This run uses the IHP SG13G2 PDK with a modified .lib file. The gates' delay, capacitance and power values were changed, so the results differ from those of the original IHP SG13G2. The other PDK files (.lef, .gds, wire RC) are unchanged.

==> src/rtl/maze_controller.sv <==
// Sequencing FSM for the rat-in-maze datapath: depth-first search from (0,0) to (15,15),
// then drains the path stack into the move queue and replays the moves.
module maze_controller (
  input  logic       clk,
  input  logic       rst,
  input  logic       start,
  input  logic       dir_ends,
  input  logic       arrive_final,
  input  logic       wall,
  input  logic       stack_empty,
  input  logic       q_empty,
  input  logic       xy_select,
  input  logic       mem_dout,
  output logic       ld_x,
  output logic       ld_y,
  output logic       ld_dir,
  output logic       ld_n_x,
  output logic       ld_n_y,
  output logic       rst_x,
  output logic       rst_y,
  output logic       rst_dir,
  output logic       rst_n_x,
  output logic       rst_n_y,
  output logic [1:0] dir_select,
  output logic       mem_select,
  output logic       mem_rd,
  output logic       mem_wr,
  output logic       mem_din,
  output logic       stack_rd,
  output logic       stack_wr,
  output logic       q_rd,
  output logic       q_wr,
  output logic       busy,
  output logic       done,
  output logic       fail,
  output logic       move_valid
);

  typedef enum logic [4:0] {
    S_IDLE, S_INIT, S_CHECK, S_PROBE, S_BOUND, S_EVAL, S_MOVE, S_MARK,
    S_NEXT_DIR, S_BACK, S_BACK_DIR, S_BACK_MOVE, S_RESTORE,
    S_D_POP, S_D_PUSH, S_REPLAY, S_R_OUT, S_DONE, S_FAIL
  } state_t;

  typedef struct packed {
    logic init;
    logic probe;
    logic bound;
    logic move;
    logic mark;
    logic next_dir;
    logic back;
    logic back_dir;
    logic back_move;
    logic restore;
    logic d_pop;
    logic d_push;
    logic replay;
    logic r_out;
    logic done;
    logic fail;
    logic busy;
  } ctl_t;

  state_t state_q, state_d;
  ctl_t   ctl_q, ctl_d;
  logic   adv_dir;

  always_comb begin
    state_d = state_q;
    unique case (state_q)
      S_IDLE, S_DONE, S_FAIL: if (start) state_d = S_INIT;
      S_INIT:      state_d = S_CHECK;
      S_CHECK:     state_d = arrive_final ? S_D_POP : S_PROBE;
      S_PROBE:     state_d = S_BOUND;
      S_BOUND:     state_d = wall ? S_NEXT_DIR : S_EVAL;
      S_EVAL:      state_d = mem_dout ? S_NEXT_DIR : S_MOVE;
      S_MOVE:      state_d = S_MARK;
      S_MARK:      state_d = S_CHECK;
      S_NEXT_DIR:  state_d = dir_ends ? S_BACK : S_PROBE;
      S_BACK:      state_d = stack_empty ? S_FAIL : S_BACK_DIR;
      S_BACK_DIR:  state_d = S_BACK_MOVE;
      S_BACK_MOVE: state_d = S_RESTORE;
      S_RESTORE:   state_d = S_NEXT_DIR;
      S_D_POP:     state_d = stack_empty ? S_REPLAY : S_D_PUSH;
      S_D_PUSH:    state_d = S_D_POP;
      S_REPLAY:    state_d = q_empty ? S_DONE : S_R_OUT;
      S_R_OUT:     state_d = S_REPLAY;
      default:     state_d = S_IDLE;
    endcase

    // Output flags are decoded from the next state so they line up with the state register.
    ctl_d           = '0;
    ctl_d.init      = (state_d == S_INIT);
    ctl_d.probe     = (state_d == S_PROBE);
    ctl_d.bound     = (state_d == S_BOUND);
    ctl_d.move      = (state_d == S_MOVE);
    ctl_d.mark      = (state_d == S_MARK);
    ctl_d.next_dir  = (state_d == S_NEXT_DIR);
    ctl_d.back      = (state_d == S_BACK);
    ctl_d.back_dir  = (state_d == S_BACK_DIR);
    ctl_d.back_move = (state_d == S_BACK_MOVE);
    ctl_d.restore   = (state_d == S_RESTORE);
    ctl_d.d_pop     = (state_d == S_D_POP);
    ctl_d.d_push    = (state_d == S_D_PUSH);
    ctl_d.replay    = (state_d == S_REPLAY);
    ctl_d.r_out     = (state_d == S_R_OUT);
    ctl_d.done      = (state_d == S_DONE);
    ctl_d.fail      = (state_d == S_FAIL);
    ctl_d.busy      = !(state_d inside {S_IDLE, S_DONE, S_FAIL});
  end

  always_ff @(posedge clk) begin
    if (rst) begin
      state_q <= S_IDLE;
      ctl_q   <= '0;
    end else begin
      state_q <= state_d;
      ctl_q   <= ctl_d;
    end
  end

  // Strobes whose assertion depends on a same-cycle datapath flag are gated here.
  assign adv_dir    = ctl_q.next_dir & ~dir_ends;
  assign ld_x       = (ctl_q.move | ctl_q.back_move) & xy_select;
  assign ld_y       = (ctl_q.move | ctl_q.back_move) & ~xy_select;
  assign ld_n_x     = ctl_q.probe & xy_select;
  assign ld_n_y     = ctl_q.probe & ~xy_select;
  assign ld_dir     = adv_dir | ctl_q.back_dir | ctl_q.restore;
  assign dir_select = ctl_q.restore ? 2'd2 : (adv_dir ? 2'd1 : 2'd0);
  assign rst_x      = ctl_q.init;
  assign rst_y      = ctl_q.init;
  assign rst_n_x    = ctl_q.init;
  assign rst_n_y    = ctl_q.init;
  assign rst_dir    = ctl_q.init | ctl_q.mark;
  assign mem_rd     = ctl_q.bound & ~wall;
  assign mem_select = ctl_q.bound & ~wall;
  assign mem_wr     = ctl_q.init | ctl_q.mark;
  assign mem_din    = ctl_q.init | ctl_q.mark;
  assign stack_wr   = ctl_q.move;
  assign stack_rd   = (ctl_q.back | ctl_q.d_pop) & ~stack_empty;
  assign q_wr       = ctl_q.d_push;
  assign q_rd       = ctl_q.replay & ~q_empty;
  assign busy       = ctl_q.busy;
  assign done       = ctl_q.done;
  assign fail       = ctl_q.fail;
  assign move_valid = ctl_q.r_out;

endmodule

==> config.mk <==
export PLATFORM = ihp-sg13g2
export DESIGN_NAME = maze_controller
export DESIGN_NICKNAME = d
export VERILOG_FILES = /design/src/rtl/maze_controller.sv
export SDC_FILE = /design/constraint.sdc
export NUM_CORES = 1
export LEC_CHECK = 0
export ABC_AREA = 1
export BUFFER_PORTS_ARGS = -buffer_cell sg13g2_buf_2
export CAP_MARGIN = 0
export CORE_MARGIN = 20
export CORE_UTILIZATION = 59
export CTS_CLUSTER_DIAMETER = 30
export CTS_CLUSTER_SIZE = 8
export DETAILED_ROUTE_END_ITERATION = 7
export LIB_FILES = /design/modified/sg13g2_stdcell_typ_1p20V_25C.lib
export PLACE_DENSITY = 0.86
export SLEW_MARGIN = 20
export SYNTH_ARGS = -nofsm -noshare
export SYNTH_HDL_FRONTEND = slang
export SYNTH_SLANG_ARGS = --single-unit
==> constraint.sdc <==
create_clock -name clk -period 1.3 [get_ports clk]
set_input_delay 0.195 -clock clk [delete_from_list [all_inputs] [get_ports clk]]
set_output_delay 0.195 -clock clk [all_outputs]
set_load 0.1 [all_outputs]
==> ihp-sg13g2_excerpts/config.mk <==
# From ihp-sg13g2/config.mk (excerpt)
# A value set with ?= is a default, which the design's own settings replace.
export DONT_USE_CELLS += \
sg13g2_lgcp_1 \
sg13g2_sighold \
sg13g2_slgcp_1 \
sg13g2_dfrbp_2
export CORE_MARGIN ?= 17.5
export PLACE_DENSITY ?= 0.65
export MIN_ROUTING_LAYER    ?= Metal2
export MAX_ROUTING_LAYER    ?= Metal5
==> ihp-sg13g2_excerpts/tech.lef <==
# From ihp-sg13g2/lef/sg13g2_tech.lef (excerpt)
LAYER Metal2
  TYPE ROUTING ;
  DIRECTION VERTICAL ;
  PITCH 0.48 ;
  WIDTH 0.20 ;
END Metal2
LAYER Metal3
  TYPE ROUTING ;
  DIRECTION HORIZONTAL ;
  PITCH 0.42 ;
  WIDTH 0.20 ;
END Metal3
LAYER Metal4
  TYPE ROUTING ;
  DIRECTION VERTICAL ;
  PITCH 0.48 ;
  WIDTH 0.20 ;
END Metal4
LAYER Metal5
  TYPE ROUTING ;
  DIRECTION HORIZONTAL ;
  PITCH 0.42 ;
  WIDTH 0.20 ;
END Metal5
# From ihp-sg13g2/lef/sg13g2_stdcell.lef (excerpt)
SITE CoreSite
  CLASS CORE ;
  SIZE 0.48 BY 3.78 ;
END CoreSite
==> ihp-sg13g2_excerpts/setRC.tcl <==
# From ihp-sg13g2/setRC.tcl (excerpt)
# kohm/um and pF/um, for estimates until the routed wires are extracted.
set_layer_rc -layer Metal2 -resistance 2.53519E-03 -capacitance 1.69121E-04
set_layer_rc -layer Metal3 -resistance 1.54329E-03 -capacitance 1.82832E-04
set_layer_rc -layer Metal4 -resistance 6.31424E-04 -capacitance 1.66454E-04
set_layer_rc -layer Metal5 -resistance 6.84051E-04 -capacitance 8.57431E-05
set_wire_rc -signal -resistance 2.07259E-03 -capacitance 1.73072E-04
set_wire_rc -clock -resistance 2.48603E-03 -capacitance 1.44812E-04
==> ihp-sg13g2_excerpts/modified/cells.lib <==
/* modified .lib: these are not the original PDK's values */
/* An excerpt, not the whole library; the values are the modified ones that the flow read. It holds,
   for a selection of cell families, the type with the most total area after synthesis (run 1). It
   also covers part of the worst setup path after layout (run 1). Some of that path's arcs have
   their delay table, with only the index points near the path's slews and loads. The other tables
   are samples, cut to their first index points. Other cells, attributes and tables are omitted. */
/* /design/modified/sg13g2_stdcell_typ_1p20V_25C.lib (modified) */
library (sg13g2_stdcell_typ_1p20V_25C) {
  delay_model : table_lookup;
  capacitive_load_unit (1,pf);
  leakage_power_unit : "1pW";
  time_unit : "1ns";
  voltage_unit : "1V";
  nom_voltage : 1.2;
  power_lut_template (POWER_7x7ds1) {
    variable_1 : input_transition_time;
    variable_2 : total_output_net_capacitance;
  }
  lu_table_template (TIMING_DELAY_7x7ds1) {
    variable_1 : input_net_transition;
    variable_2 : total_output_net_capacitance;
  }
  power_lut_template (passive_POWER_7x1ds1) {
    variable_1 : input_transition_time;
  }
  cell (sg13g2_a21oi_1) {
    area : 9.072;
    cell_leakage_power : 160.268;
    pin (Y) {
      direction : "output";
      function : "!((A1*A2)+B1)";
      timing () {
        related_pin : "A1";
        timing_sense : negative_unate;
        timing_type : combinational;
        cell_rise (TIMING_DELAY_7x7ds1) {
          index_1 ("0.0186, 0.0966, 0.174");
          index_2 ("0.001, 0.0234");
          values ( \
            "0.0272079, 0.103648", \
            "0.0421357, 0.122474", \
            "0.0503072, 0.138302" \
          );
        }
      }
    }
    pin (A1) {
      direction : "input";
      capacitance : 0.00253169;
    }
    pin (A2) {
      direction : "input";
      capacitance : 0.00256157;
    }
    pin (B1) {
      direction : "input";
      capacitance : 0.00241776;
    }
  }
  cell (sg13g2_and2_1) {
    area : 9.072;
    cell_leakage_power : 100.455;
    pin (X) {
      direction : "output";
      function : "(A*B)";
      timing () {
        related_pin : "A";
        timing_sense : positive_unate;
        timing_type : combinational;
        cell_rise (TIMING_DELAY_7x7ds1) {
          index_1 ("0.0186, 0.0966");
          index_2 ("0.001, 0.0234");
          values ( \
            "0.0444193, 0.0905049", \
            "0.0659864, 0.112724" \
          );
        }
      }
    }
    pin (A) {
      direction : "input";
      capacitance : 0.00223745;
    }
    pin (B) {
      direction : "input";
      capacitance : 0.00223179;
    }
  }
  cell (sg13g2_buf_1) {
    area : 7.2576;
    cell_leakage_power : 100.388;
    pin (X) {
      direction : "output";
      function : "A";
      timing () {
        related_pin : "A";
        timing_sense : positive_unate;
        timing_type : combinational;
        cell_rise (TIMING_DELAY_7x7ds1) {
          index_1 ("0.0186, 0.0966, 0.174");
          index_2 ("0.001, 0.0234, 0.039");
          values ( \
            "0.0397607, 0.092252, 0.127113", \
            "0.0663794, 0.119382, 0.1543", \
            "0.0830304, 0.136623, 0.171474" \
          );
        }
      }
    }
    pin (A) {
      direction : "input";
      capacitance : 0.00205968;
    }
  }
  cell (sg13g2_dfrbpq_1) {
    area : 48.9888;
    cell_leakage_power : 745.353;
    pin (Q) {
      direction : "output";
      function : "IQ";
      timing () {
        related_pin : "CLK";
        timing_sense : non_unate;
        timing_type : rising_edge;
        cell_rise (TIMING_DELAY_7x7ds1) {
          index_1 ("0.0186, 0.0966");
          index_2 ("0.039, 0.0648, 0.108");
          values ( \
            "0.198654, 0.252556, 0.342213", \
            "0.227351, 0.280984, 0.3707" \
          );
        }
      }
    }
    pin (CLK) {
      direction : "input";
      capacitance : 0.00318513;
      internal_power () {
        rise_power (passive_POWER_7x1ds1) {
          index_1 ("0.0186, 0.0966");
          values ( \
            "0.0128143, 0.0123662" \
          );
        }
      }
    }
    pin (D) {
      direction : "input";
      capacitance : 0.00163256;
    }
    pin (RESET_B) {
      direction : "input";
      capacitance : 0.00584966;
    }
    ff (IQ,IQN) {
      clear : "RESET_B'";
      clocked_on : "CLK";
      next_state : "D";
    }
  }
  cell (sg13g2_inv_1) {
    area : 5.4432;
    cell_leakage_power : 88.2045;
    pin (Y) {
      direction : "output";
      function : "!(A)";
    }
    pin (A) {
      direction : "input";
      capacitance : 0.00332624;
    }
  }
  cell (sg13g2_inv_2) {
    area : 7.2576;
    pin (Y) {
      direction : "output";
      function : "!(A)";
      timing () {
        related_pin : "A";
        timing_sense : negative_unate;
        timing_type : combinational;
        cell_fall (TIMING_DELAY_7x7ds1) {
          index_1 ("0.0186, 0.0966");
          index_2 ("0.001, 0.0468");
          values ( \
            "0.012112, 0.0501668", \
            "0.0239527, 0.0820743" \
          );
        }
      }
    }
    pin (A) {
      direction : "input";
      capacitance : 0.00658286;
    }
  }
  cell (sg13g2_nand2_1) {
    area : 7.2576;
    cell_leakage_power : 87.7452;
    pin (Y) {
      direction : "output";
      function : "!(A*B)";
      internal_power () {
        related_pin : "B";
        rise_power (POWER_7x7ds1) {
          index_1 ("0.0186, 0.0966");
          index_2 ("0.001, 0.0234");
          values ( \
            "0.00195651, 0.00210449", \
            "0.0018035, 0.00196796" \
          );
        }
      }
    }
    pin (A) {
      direction : "input";
      capacitance : 0.00256848;
    }
    pin (B) {
      direction : "input";
      capacitance : 0.00265053;
    }
  }
  cell (sg13g2_nand3_1) {
    area : 9.072;
    pin (Y) {
      direction : "output";
      function : "!(A*B*C)";
      timing () {
        related_pin : "A";
        timing_sense : negative_unate;
        timing_type : combinational;
        cell_rise (TIMING_DELAY_7x7ds1) {
          index_1 ("0.0186, 0.0966");
          index_2 ("0.001, 0.0234");
          values ( \
            "0.0158835, 0.0554201", \
            "0.0305624, 0.0820682" \
          );
        }
      }
    }
    pin (A) {
      direction : "input";
      capacitance : 0.002563;
    }
    pin (B) {
      direction : "input";
      capacitance : 0.00267845;
    }
    pin (C) {
      direction : "input";
      capacitance : 0.00265146;
    }
  }
  cell (sg13g2_nor2_1) {
    area : 7.2576;
    cell_leakage_power : 98.679;
    pin (Y) {
      direction : "output";
      function : "!(A+B)";
      timing () {
        related_pin : "B";
        timing_sense : negative_unate;
        timing_type : combinational;
        cell_rise (TIMING_DELAY_7x7ds1) {
          index_1 ("0.0186, 0.0966");
          index_2 ("0.001, 0.0234");
          values ( \
            "0.0202029, 0.0956939", \
            "0.0332414, 0.115817" \
          );
        }
      }
      internal_power () {
        related_pin : "B";
        rise_power (POWER_7x7ds1) {
          index_1 ("0.0186, 0.0966");
          index_2 ("0.001, 0.0234, 0.039");
          values ( \
            "0.00150292, 0.00178403, 0.00178571", \
            "0.00144679, 0.0016136, 0.0016375" \
          );
        }
      }
    }
    pin (A) {
      direction : "input";
      capacitance : 0.00361841;
    }
    pin (B) {
      direction : "input";
      capacitance : 0.00347368;
    }
  }
  cell (sg13g2_nor2_2) {
    area : 10.8864;
    pin (Y) {
      direction : "output";
      function : "!(A+B)";
      timing () {
        related_pin : "A";
        timing_sense : negative_unate;
        timing_type : combinational;
        cell_rise (TIMING_DELAY_7x7ds1) {
          index_1 ("0.0186, 0.0966, 0.174");
          index_2 ("0.0234, 0.039");
          values ( \
            "0.0605357, 0.0863892", \
            "0.0780319, 0.104339", \
            "0.0916161, 0.119458" \
          );
        }
      }
    }
    pin (A) {
      direction : "input";
      capacitance : 0.00690595;
    }
    pin (B) {
      direction : "input";
      capacitance : 0.00666914;
    }
  }
  cell (sg13g2_nor2b_1) {
    area : 9.072;
    pin (Y) {
      direction : "output";
      function : "!(A+!B_N)";
      timing () {
        related_pin : "B_N";
        timing_sense : positive_unate;
        timing_type : combinational;
        cell_rise (TIMING_DELAY_7x7ds1) {
          index_1 ("0.0186, 0.0966");
          index_2 ("0.001, 0.0234");
          values ( \
            "0.0409776, 0.115823", \
            "0.0600945, 0.135081" \
          );
        }
      }
    }
    pin (A) {
      direction : "input";
      capacitance : 0.00347894;
    }
    pin (B_N) {
      direction : "input";
      capacitance : 0.00269646;
    }
  }
  cell (sg13g2_or2_1) {
    area : 9.072;
    cell_leakage_power : 151.661;
    pin (X) {
      direction : "output";
      function : "(A+B)";
      timing () {
        related_pin : "A";
        timing_sense : positive_unate;
        timing_type : combinational;
        cell_rise (TIMING_DELAY_7x7ds1) {
          index_1 ("0.0186, 0.0966, 0.174");
          index_2 ("0.001, 0.0234, 0.039");
          values ( \
            "0.0366384, 0.0795216, 0.107753", \
            "0.0607948, 0.104018, 0.132284", \
            "0.0763731, 0.120162, 0.148401" \
          );
        }
      }
    }
    pin (A) {
      direction : "input";
      capacitance : 0.00214781;
    }
    pin (B) {
      direction : "input";
      capacitance : 0.00199849;
    }
  }
  cell (sg13g2_tiehi) {
    area : 7.2576;
    cell_leakage_power : 78.3892;
    pin (L_HI) {
      direction : "output";
      function : "1";
    }
  }
  cell (sg13g2_xnor2_1) {
    area : 14.5152;
    cell_leakage_power : 235.668;
    pin (Y) {
      direction : "output";
      function : "!(A^B)";
      timing () {
        related_pin : "A";
        timing_sense : non_unate;
        timing_type : combinational;
        cell_rise (TIMING_DELAY_7x7ds1) {
          index_1 ("0.0186, 0.0966");
          index_2 ("0.001, 0.0234, 0.039");
          values ( \
            "0.0288299, 0.0987999, 0.146464", \
            "0.043427, 0.115849, 0.163706" \
          );
        }
      }
    }
    pin (A) {
      direction : "input";
      capacitance : 0.0062964;
    }
    pin (B) {
      direction : "input";
      capacitance : 0.00569891;
    }
  }
}
Results with the modified .lib:
The excerpt's cells in the synthesized netlist (run 1)

Cells by type:

| cell type                     | number | total area (um^2) |
|---|---|---|
| dfrbpq_1                      | 22     | 1,077.8 |
| nand2_1                       | 24     | 174.2 |
| nor2_1                        | 24     | 174.2 |
| nor2_2                        | 11     | 119.8 |
| inv_1                         | 19     | 103.4 |
| nand3_1                       | 9      | 81.6 |
| nor2b_1                       | 9      | 81.6 |
| buf_1                         | 9      | 65.3 |
| inv_2                         | 6      | 43.5 |
| a21oi_1                       | 4      | 36.3 |
| xnor2_1                       | 1      | 14.5 |
| and2_1                        | 1      | 9.1 |
| or2_1                         | 1      | 9.1 |
| tiehi                         | 1      | 7.3 |
| types not in the excerpt (11) | 37     | 488.1 |
| all cells                     | 178    | 2,485.7 |

Slew, load and delay along the final worst setup path (run 1)

Loads are pin plus wire capacitance. Wire resistance can move a delay away from a plain table lookup.

Path type: reg2reg
Launch clock arrival: 0.1574 ns

Arcs:

| cell type | pins   | transitions | wire delay to the input (ns) | input slew (ns) | load capacitance (pF) | cell delay (ns) |
|---|---|---|---|---|---|---|
| dfrbpq_1  | CLK->Q | rise->rise  | 0.0000                       | 0.0622          | 0.0512                | 0.2398 |
| nor2_2    | B->Y   | rise->fall  | 0.0005                       | 0.1589          | 0.0212                | 0.0578 |
| nand3_1   | A->Y   | fall->rise  | 0.0002                       | 0.0416          | 0.0191                | 0.0549 |
| nand2_1   | A->Y   | rise->fall  | 0.0002                       | 0.0681          | 0.0038                | 0.0360 |
| nor2_1    | B->Y   | fall->rise  | 0.0000                       | 0.0262          | 0.0046                | 0.0337 |
| nand2_1   | A->Y   | rise->fall  | 0.0001                       | 0.0317          | 0.0103                | 0.0461 |
| nor2_2    | A->Y   | fall->rise  | 0.0001                       | 0.0433          | 0.0267                | 0.0714 |
| inv_2     | A->Y   | rise->fall  | 0.0003                       | 0.0719          | 0.0173                | 0.0386 |
| nor2_1    | A->Y   | fall->rise  | 0.0001                       | 0.0286          | 0.0067                | 0.0446 |
| nor2b_1   | B_N->Y | rise->rise  | 0.0001                       | 0.0414          | 0.0035                | 0.0550 |

Arrival time: 0.8369 ns
Required time: 1.3680 ns
Slack: 0.5310 ns

Results with the modified .lib:
==> results of run 1 <==
-- power groups by stage --
stage          Sequential (mW)  Combinational (mW)  Clock [mW]
4_1_cts                   1.27                1.10       0.222
5_1_grt                   1.28                1.19       0.243
3_5_place_dp              1.29                1.09           0
2_1_floorplan             1.34               0.887           0
3_3_place_gp              1.28                1.06           0
6_report                  1.27                1.12       0.213
-- cells in the mapped netlist --
cell,number
nand3b_1,1
nor2b_1,9
nor2b_2,1
nor3_1,7
inv_4,1
a21oi_1,4
nand2b_2,1
nor4_1,1
buf_8,1
nand3_1,9
inv_1,19
inv_2,6
nand2_1,24
nand4_1,1
nor3_2,8
xnor2_1,1
or2_1,1
buf_16,1
and2_1,1
tiehi,1
dfrbpq_1,22
nand2_2,14
nor2_2,11
nor2_1,24
buf_1,9
-- routing by layer --
| metal | wire length (um) | share of wire (%) | vias up | track usage [%] |
|---|---|---|---|---|
| Metal3 | 1860 | 41 | 57 | 8.60 |
| Metal5 | 0 | 0 | - | 0 |
| Metal2 | 2470 | 54 | 485 | 16.5 |
| Metal1 | - | - | 631 | - |
| Metal4 | 248 | 5.4 | 0 | 0.0452 |
-- sequential cells by signal, summed over array words and instances, names as in the netlist --
name	flops
fail	1
q_wr	1
busy	1
done	1
state_q	5
move_valid	1
ctl_q	10
rst_n_x	1
stack_wr	1
-- cell families (layout without fill, tap and decap cells) --
kind of cell	Yosys count	in the layout	share of synthesized area (%)
DFF	22	22	43.4
xor gates and xnor gates	1	1	0.584
AOI/OAI and AO/OA	4	4	1.46
other	1	22	0.292
and+or+nand+nor	113	113	42.6
buffers and inverters	37	67	11.8
-- path summary, 6_finish.rpt --
| check | slack [ns] | from | to |
|---|---|---|---|
| setup / recovery | 0.53 | state_q[1] | q_wr |
| hold / removal | 0.17 | rst | busy |
| setup reg to reg | 0.53 | state_q[1] | q_wr |
| hold reg to reg | 0.29 | state_q[3] | ctl_q[7] |
-- cell type report --
class | count | area share (%)
repair buffers | 34 | 10.7
inverters | 26 | 5.51
flip-flops and latches | 22 | 37.6
multi-input cells | 118 | 38.7
clock buffers | 5 | 1.58
clock inverters | 2 | 0.380
tie cells | 22 | 5.57
==> results.toml, run 1 <==
[status]
status = "finished clean"

[floorplan]
fp.dieW_um = 105
core_um2 = 3890
nWellTaps = 0
fp.dieH_um = 105
die-area_um2 = 11000
ios = 34
initial_core_util_pct = 63.9
fp-row-count = 16

[placed_design]
io_buffer_count = 33
dp_hpwl_mm = 3.83
routabilityCongestion = 0.507
pre_cts_slack_ns = 0.570
place_area_um2 = 2810
dp_cells = 222

[yosys]
syn_inst = 178
synth_top_area_share_pct = 43.4
avgSynthCellArea_um2 = 14.0
synth_cell_type_count = 25
synth_area_leaders = "dfrbpq_1 43%, nand2_1 7.0%, nor2_1 7.0%, nand2_2 6.1%, nor3_2 5.3%"
ys_ff_latch = 22
netlist_area_um2 = 2490
ys_seq_area_share_pct = 43.4
synth_area_leader_cell = "dfrbpq_1"
synth-warning-count = 1

[pwr]
pwr-share-seq_pct = 48.9
vdd.ir_drop.worst_mv = 10.9
power.density_nw_per_um2 = 907
combPwrFrac_pct = 42.9
swShare_pct = 41.2
p_clk_share_pct = 8.2
power.internal_mw = 1.53
leakagePower_nw = 104
p_sw_mw = 1.07
finalPower_mw = 2.60

[clock_network]
cts_setup_buffers = 0
postCtsHoldBufs = 0
clock_sinks = 22
insertion_delay_ns = 0.16
cts_tree = "done"
cts.path.max_buffers = 2
cts-root-buf = "buf_2"
cts_inserted_buffers = 5
htree_levels = 2
cts-resized-gates = 0
cts.clk_slew.worst_paths_ns = 0.06

[sta]
setup_violations = 0
hold_ws_ns = 0.175
timing.final.crit_share_pct = 59.2
hold_viol = 0
period_needed_ns = 0.769
maxSlewViolCount = 0
drv_fanout = 0
finClkSkew_ns = 0.00891
fin_tns_setup_ns = 0
rsz0062_at_grt = "no"
worstMarginPinSlew_ns = 0.178
max_freq_mhz = 1300
fin_ws_ns = 0.531
relSlewSlack_pct = 92.9

[cells_and_area]
stdcell_count = 229
nNetsFinal = 239
drive_above_1_share_pct = 34.9
area_delta_synth_final_pct = 15.3
multiInputGateArea_um2 = 1110
final_cell_mix = "38 x buf_2, 24 x nand2_1, 24 x nor2_1"
final_core_util_pct = 73.7
diodes = 0
final_area_um2 = 2870
fillers = 178
final_common_cell = "buf_2"
seqCellArea_um2 = 1080

[route]
wirelength_mm = 4.58
via_per_inst = 5.12
antenna_left = 0
dr.pass1.iters = 4
drc = 0
drt_iter0_markers = 144
vias = 1173
drt-wirelength-per-cell_um = 20.0

[global_routing]
grt.overflow.total = 0
grt_pass1_vias = 1127
grt_util_all_layers_pct = 6.01
grt_pass1_wl_mm = 7.05
grt_max_degree = 9
antenna_found_initial = 0

[critical_path]
max_stage_delay_ns = 0.24
end_kind = "flip-flop"
worstPathRequired_ns = 1.37
reg2reg_depth = 9
critPathTopFamily = "simple AND/OR/NAND/NOR gates"
crit_buf_inv = 1
path_depth = 9
startpoint_type = "flip-flop"
slowest_stage = "dfrbpq_1"
criticalPathCategory = "flip-flop to flip-flop"
critPathArrivalTime_ns = 0.84
crit_chain = "nor2_2, nand3_1, nand2_1, nor2_1, nand2_1, nor2_2, inv_2, nor2_1, nor2b_1"
path_max_fanout = 8

[min_path]
hold_path_class = "primary input to flip-flop"
worstHoldPathCells = 2

[run]
drv_cap = 0
No activity file was read; power rests on OpenSTA's default activity.
==> run 2, diff against run 1 <==
Settings changed: CORE_UTILIZATION 59 to 55, PLACE_DENSITY 0.86 to 0.81.
Clock period 1.3 ns to 0.8 ns, I/O delays scaled along.
Results with the modified .lib:
==> results.toml, run 2 (synthesized netlist as in run 1, its figures left out) <==
[cells_and_area]
reg.largest.list = "ctl_q: 10 flops, state_q: 5 flops"
final_cell_mix = "38 x buf_2, 24 x nand2_1, 24 x nor2_1"
final_area_um2 = 2900
diodes = 0
top_register = "ctl_q"
drive_above_1_share_pct = 37.1
largest_register_ffs = 10
nNetsFinal = 241
area_delta_synth_final_pct = 16.7
final_common_cell = "buf_2"

[global_routing]
grt_pass1_vias = 1176
grt.overflow.total = 0
grt_util_all_layers_pct = 6.30
antenna_found_initial = 0
grt_max_degree = 9
grt_pass1_wl_mm = 7.66

[floorplan]
fp-row-count = 17
initial_core_util_pct = 58.0
nWellTaps = 0
die-area_um2 = 11500
fp.dieH_um = 107
ios = 34
core_um2 = 4290
fp.dieW_um = 107

[placed_design]
routabilityCongestion = 0.490
io_buffer_count = 33
dp_hpwl_mm = 4.10
place_area_um2 = 2830

[pwr]
vdd.ir_drop.worst_mv = 13.6
power.density_nw_per_um2 = 1480
finalPower_mw = 4.29
leakagePower_nw = 132

[sta]
worstMarginPinSlew_ns = 0.178
timing.final.crit_share_pct = 93.8
max_freq_mhz = 1330
finClkSkew_ns = 0.0101
maxSlewViolCount = 0
period_needed_ns = 0.750
rsz0062_at_grt = "no"
setup_violations = 0
hold_viol = 0
relSlewSlack_pct = 92.9
hold_ws_ns = 0.0744
drv_fanout = 0

[clock_network]
cts.clk_slew.worst_paths_ns = 0.07
htree_levels = 2
clock_sinks = 22
cts-root-buf = "buf_2"
cts_tree = "done"
cts_inserted_buffers = 5
postCtsHoldBufs = 0
insertion_delay_ns = 0.16
cts.path.max_buffers = 2

[route]
metal2Wirelength_mm = 2.77
vias = 1173
topRoutingLayerUsed = "Metal4"
drt_iter0_markers = 80
wirelength_mm = 4.85
drt-wirelength-per-cell_um = 20.9
wl_metal3_mm = 1.79
via_per_inst = 5.06
wl_metal4_um = 279
drc = 0
dr.pass1.iters = 4
antenna_left = 0

[critical_path]
startpoint_type = "flip-flop"
critPathArrivalTime_ns = 0.81
worstPathRequired_ns = 0.86
end_kind = "flip-flop"
path_max_fanout = 6
reg2reg_depth = 8
criticalPathCategory = "flip-flop to flip-flop"
r2r-end = "ctl_q[15]"
r2r_slack_ns = 0.05
r2r-start = "state_q[2]"

[min_path]
min_from = "rst"
worstHoldPathCells = 2
hold-path-endpoint = "busy"
hold_path_class = "primary input to flip-flop"

[run]
drv_cap = 0

[status]
status = "finished clean"
-- run 2: cell count changes in the layout (fill, tap and decap cells not counted) --
cell	change
buf_1	+3
dfrbpq_2	+4
dfrbpq_1	-4
or2_1	-1
nor2b_2	+1
or2_2	+1
nor2b_1	-1
-- run 2: worst max-delay path by stage --
| stage | startpoint | to | slack, ns | cells past startpoint |
|---|---|---|---|---|
| 2_1_floorplan | stack_wr | ld_x | -0.07 | 2 |
| 5_1_grt | state_q[2] | ctl_q[4] | 0.004 | 8 |
| 4_1_cts | state_q[1] | ctl_q[11] | 0.03 | 8 |
| 3_3_place_gp | state_q[4] | ctl_q[11] | 0.08 | 9 |
| 6_report | state_q[2] | ctl_q[15] | 0.05 | 8 |
| 3_5_place_dp | state_q[1] | ctl_q[11] | 0.06 | 8 |
-- run 2: timing repair --
item	CTS	global route
endpoints found under the hold margin	0	0
setup buffers	0	1
gates resized for setup	0	3
endpoints found under the setup margin	0	10
-- run 2: layout make-up --
class	count	area (um2)
Clock buffer	6	52.6
Clock inverter	2	10.9
Fill cell	220	1390
Inverter	26	158
Multi-Input combinational cell	118	1110
Sequential cell	22	1090
Tie cell	22	160
Timing Repair Buffer	36	321
-- run 2: stage by stage --
step	TNS, ns	setup WS (ns)	instances	util (%)
after floorplan	-0.149	-0.0745	199	-
after global placement	0	0.0825	223	65.9
after detailed placement	0	0.0578	223	65.9
after CTS	0	0.0316	231	67.4
after global routing	0	0.00386	232	67.7
final	0	0.0498	232	67.7
-- run 2: power breakdown --
group | switching [mW] | internal, mW
Combinational | 1.39 | 0.440
Sequential | 0.115 | 1.96
Clock | 0.266 | 0.106
-- run 2: per-layer routing --
| metal | track usage, % | vias up |
|---|---|---|
| Metal1 | - | 635 |
| Metal2 | 17.7 | 485 |
| Metal3 | 8.42 | 53 |
| Metal4 | 0.348 | 0 |
| Metal5 | 0 | - |
-- run 2: worst max-delay path, stage by stage, from the launching register on --
cell and delay (ns):
dfrbpq_1 0.18, nor2_2 0.08, nand2_1 0.05, inv_1 0.04
nand4_1 0.10, nand2_2 0.04, nor2b_2 0.04, nand2b_2 0.08
nor3_2 0.05
==> run 3, diff against run 2 <==
Settings changed: CORE_UTILIZATION 55 to 59, CTS_CLUSTER_SIZE 8 to 6, PLACE_DENSITY 0.81 to 0.86.
Clock period 0.8 ns to 0.9 ns, I/O delays scaled along.
Results with the modified .lib:
==> results.toml, run 3 (synthesized netlist as in run 1, its figures left out) <==
[status]
status = "finished clean"

[cells_and_area]
largest_register_ffs = 10
final_common_cell = "buf_2"
area_delta_synth_final_pct = 15.8
nNetsFinal = 240
reg.largest.list = "ctl_q: 10 flops, state_q: 5 flops"
top_register = "ctl_q"
final_cell_mix = "38 x buf_2, 24 x nand2_1, 24 x nor2_1"
diodes = 0
final_area_um2 = 2880
stdcell_count = 230
drive_above_1_share_pct = 35.7

[placed_design]
dp_hpwl_mm = 3.92
dp_cells = 223
place_area_um2 = 2820
routabilityCongestion = 0.504
io_buffer_count = 33

[global_routing]
use_metal4_pct = 0.633
grtUsagemetal3_pct = 9.07
busiest_layer = "Metal2"
grt.overflow.total = 0
grt_max_degree = 9
grt_pass1_wl_mm = 7.42
antenna_found_initial = 0
grt_pass1_vias = 1159
grtUsagemetal2_pct = 16.7
grt_util_all_layers_pct = 6.32

[floorplan]
ios = 34
fp-row-count = 16
fp.dieW_um = 105
fp.dieH_um = 105
core_um2 = 3890
initial_core_util_pct = 63.9
die-area_um2 = 11000
nWellTaps = 0

[route]
wirelength_mm = 4.72
via_per_inst = 5.09
dr.pass1.iters = 4
wl_metal4_um = 311
wl_metal3_mm = 1.95
metal2Wirelength_mm = 2.46
drc = 0
drt-wirelength-per-cell_um = 20.5
antenna_left = 0
drt_iter0_markers = 146
vias = 1170

[clock_network]
postCtsHoldBufs = 0
cts_inserted_buffers = 5
insertion_delay_ns = 0.16
htree_levels = 2
cts-resized-gates = 0
cts.clk_slew.worst_paths_ns = 0.06
cts_setup_buffers = 0
cts_tree = "done"
clock_sinks = 22
cts-root-buf = "buf_2"
cts.path.max_buffers = 2

[run]
drv_cap = 0

[critical_path]
slowest_stage = "dfrbpq_1"
worstPathRequired_ns = 0.96
r2r-start = "state_q[1]"
path_max_fanout = 8
r2r_slack_ns = 0.13
criticalPathCategory = "flip-flop to flip-flop"
max_stage_delay_ns = 0.24
critPathArrivalTime_ns = 0.83
crit_buf_inv = 0
r2r-end = "ctl_q[11]"
end_kind = "flip-flop"
reg2reg_depth = 8
startpoint_type = "flip-flop"
critPathTopFamily = "simple AND/OR/NAND/NOR gates"
crit_chain = "nor2_2, nand3_1, nand3_1, nor2b_1, nand2_2, nor2b_2, nand2_2, nor3_2"

[min_path]
hold_path_class = "primary input to flip-flop"
hold-path-endpoint = "state_q[1]"
min_from = "rst"
worstHoldPathCells = 2

[sta]
worstMarginPinSlew_ns = 0.178
max_freq_mhz = 1300
period_needed_ns = 0.766
fin_tns_setup_ns = 0
hold_viol = 0
maxSlewViolCount = 0
setup_violations = 0
finClkSkew_ns = 0.0119
timing.final.crit_share_pct = 85.2
drv_fanout = 0
relSlewSlack_pct = 92.9
rsz0062_at_grt = "no"

[pwr]
vdd.ir_drop.worst_mv = 9.31
leakagePower_nw = 103
power.density_nw_per_um2 = 1310
finalPower_mw = 3.77
-- run 3: cell types whose count changed in the layout (fill, tap and decap cells not counted), sizes merged --
cell / change
buf: -2
-- run 3: per-layer routing --
layer	part of all wire [%]	vias to the layer above
Metal2	52	469
Metal1	-	637
Metal3	41	62
Metal5	0.085	-
Metal4	6.6	2
-- run 3: power by group --
group / internal, mW / switching [mW]
Combinational: 0.390 / 1.23
Sequential: 1.74 / 0.102
Clock: 0.0856 / 0.223
Total: 2.21 / 1.56
-- run 3: cell type report --
class	instances	area (um2)
multi-input combinational	118	1110
inverter	26	158
clock inverter	2	10.9
tie	22	160
fill	180	1010
timing repair buffer	35	314
clock buffer	5	45.4
sequential	22	1080
-- run 3: worst max path at each step --
stage | start | endpoint | slack (ns) | cells after the start
final | state_q[1] | ctl_q[11] | 0.13 | 8
after global routing | state_q[1] | ctl_q[11] | 0.08 | 8
after CTS | state_q[4] | rst_n_x | 0.15 | 8
after detailed placement | state_q[4] | busy | 0.16 | 9
after global placement | state_q[4] | busy | 0.18 | 9
after floorplan | rst_n_x | mem_wr | 0.005 | 2
-- run 3: worst register-to-register path, delay by kind of cell (launching register included) --
kind	cells	stage delay [ns]
simple gates	8	0.41
flops	1	0.24
-- run 3: metrics by stage --
stage	utilization [%]	hold WS (ns)	setup slack, ns
floorplan	-	0.213	0.00513
global route	74.0	0.0872	0.0770
detailed placement	72.6	0.275	0.159
finish	74.0	0.104	0.134
global placement	72.6	0.266	0.185
CTS	74.0	0.103	0.146
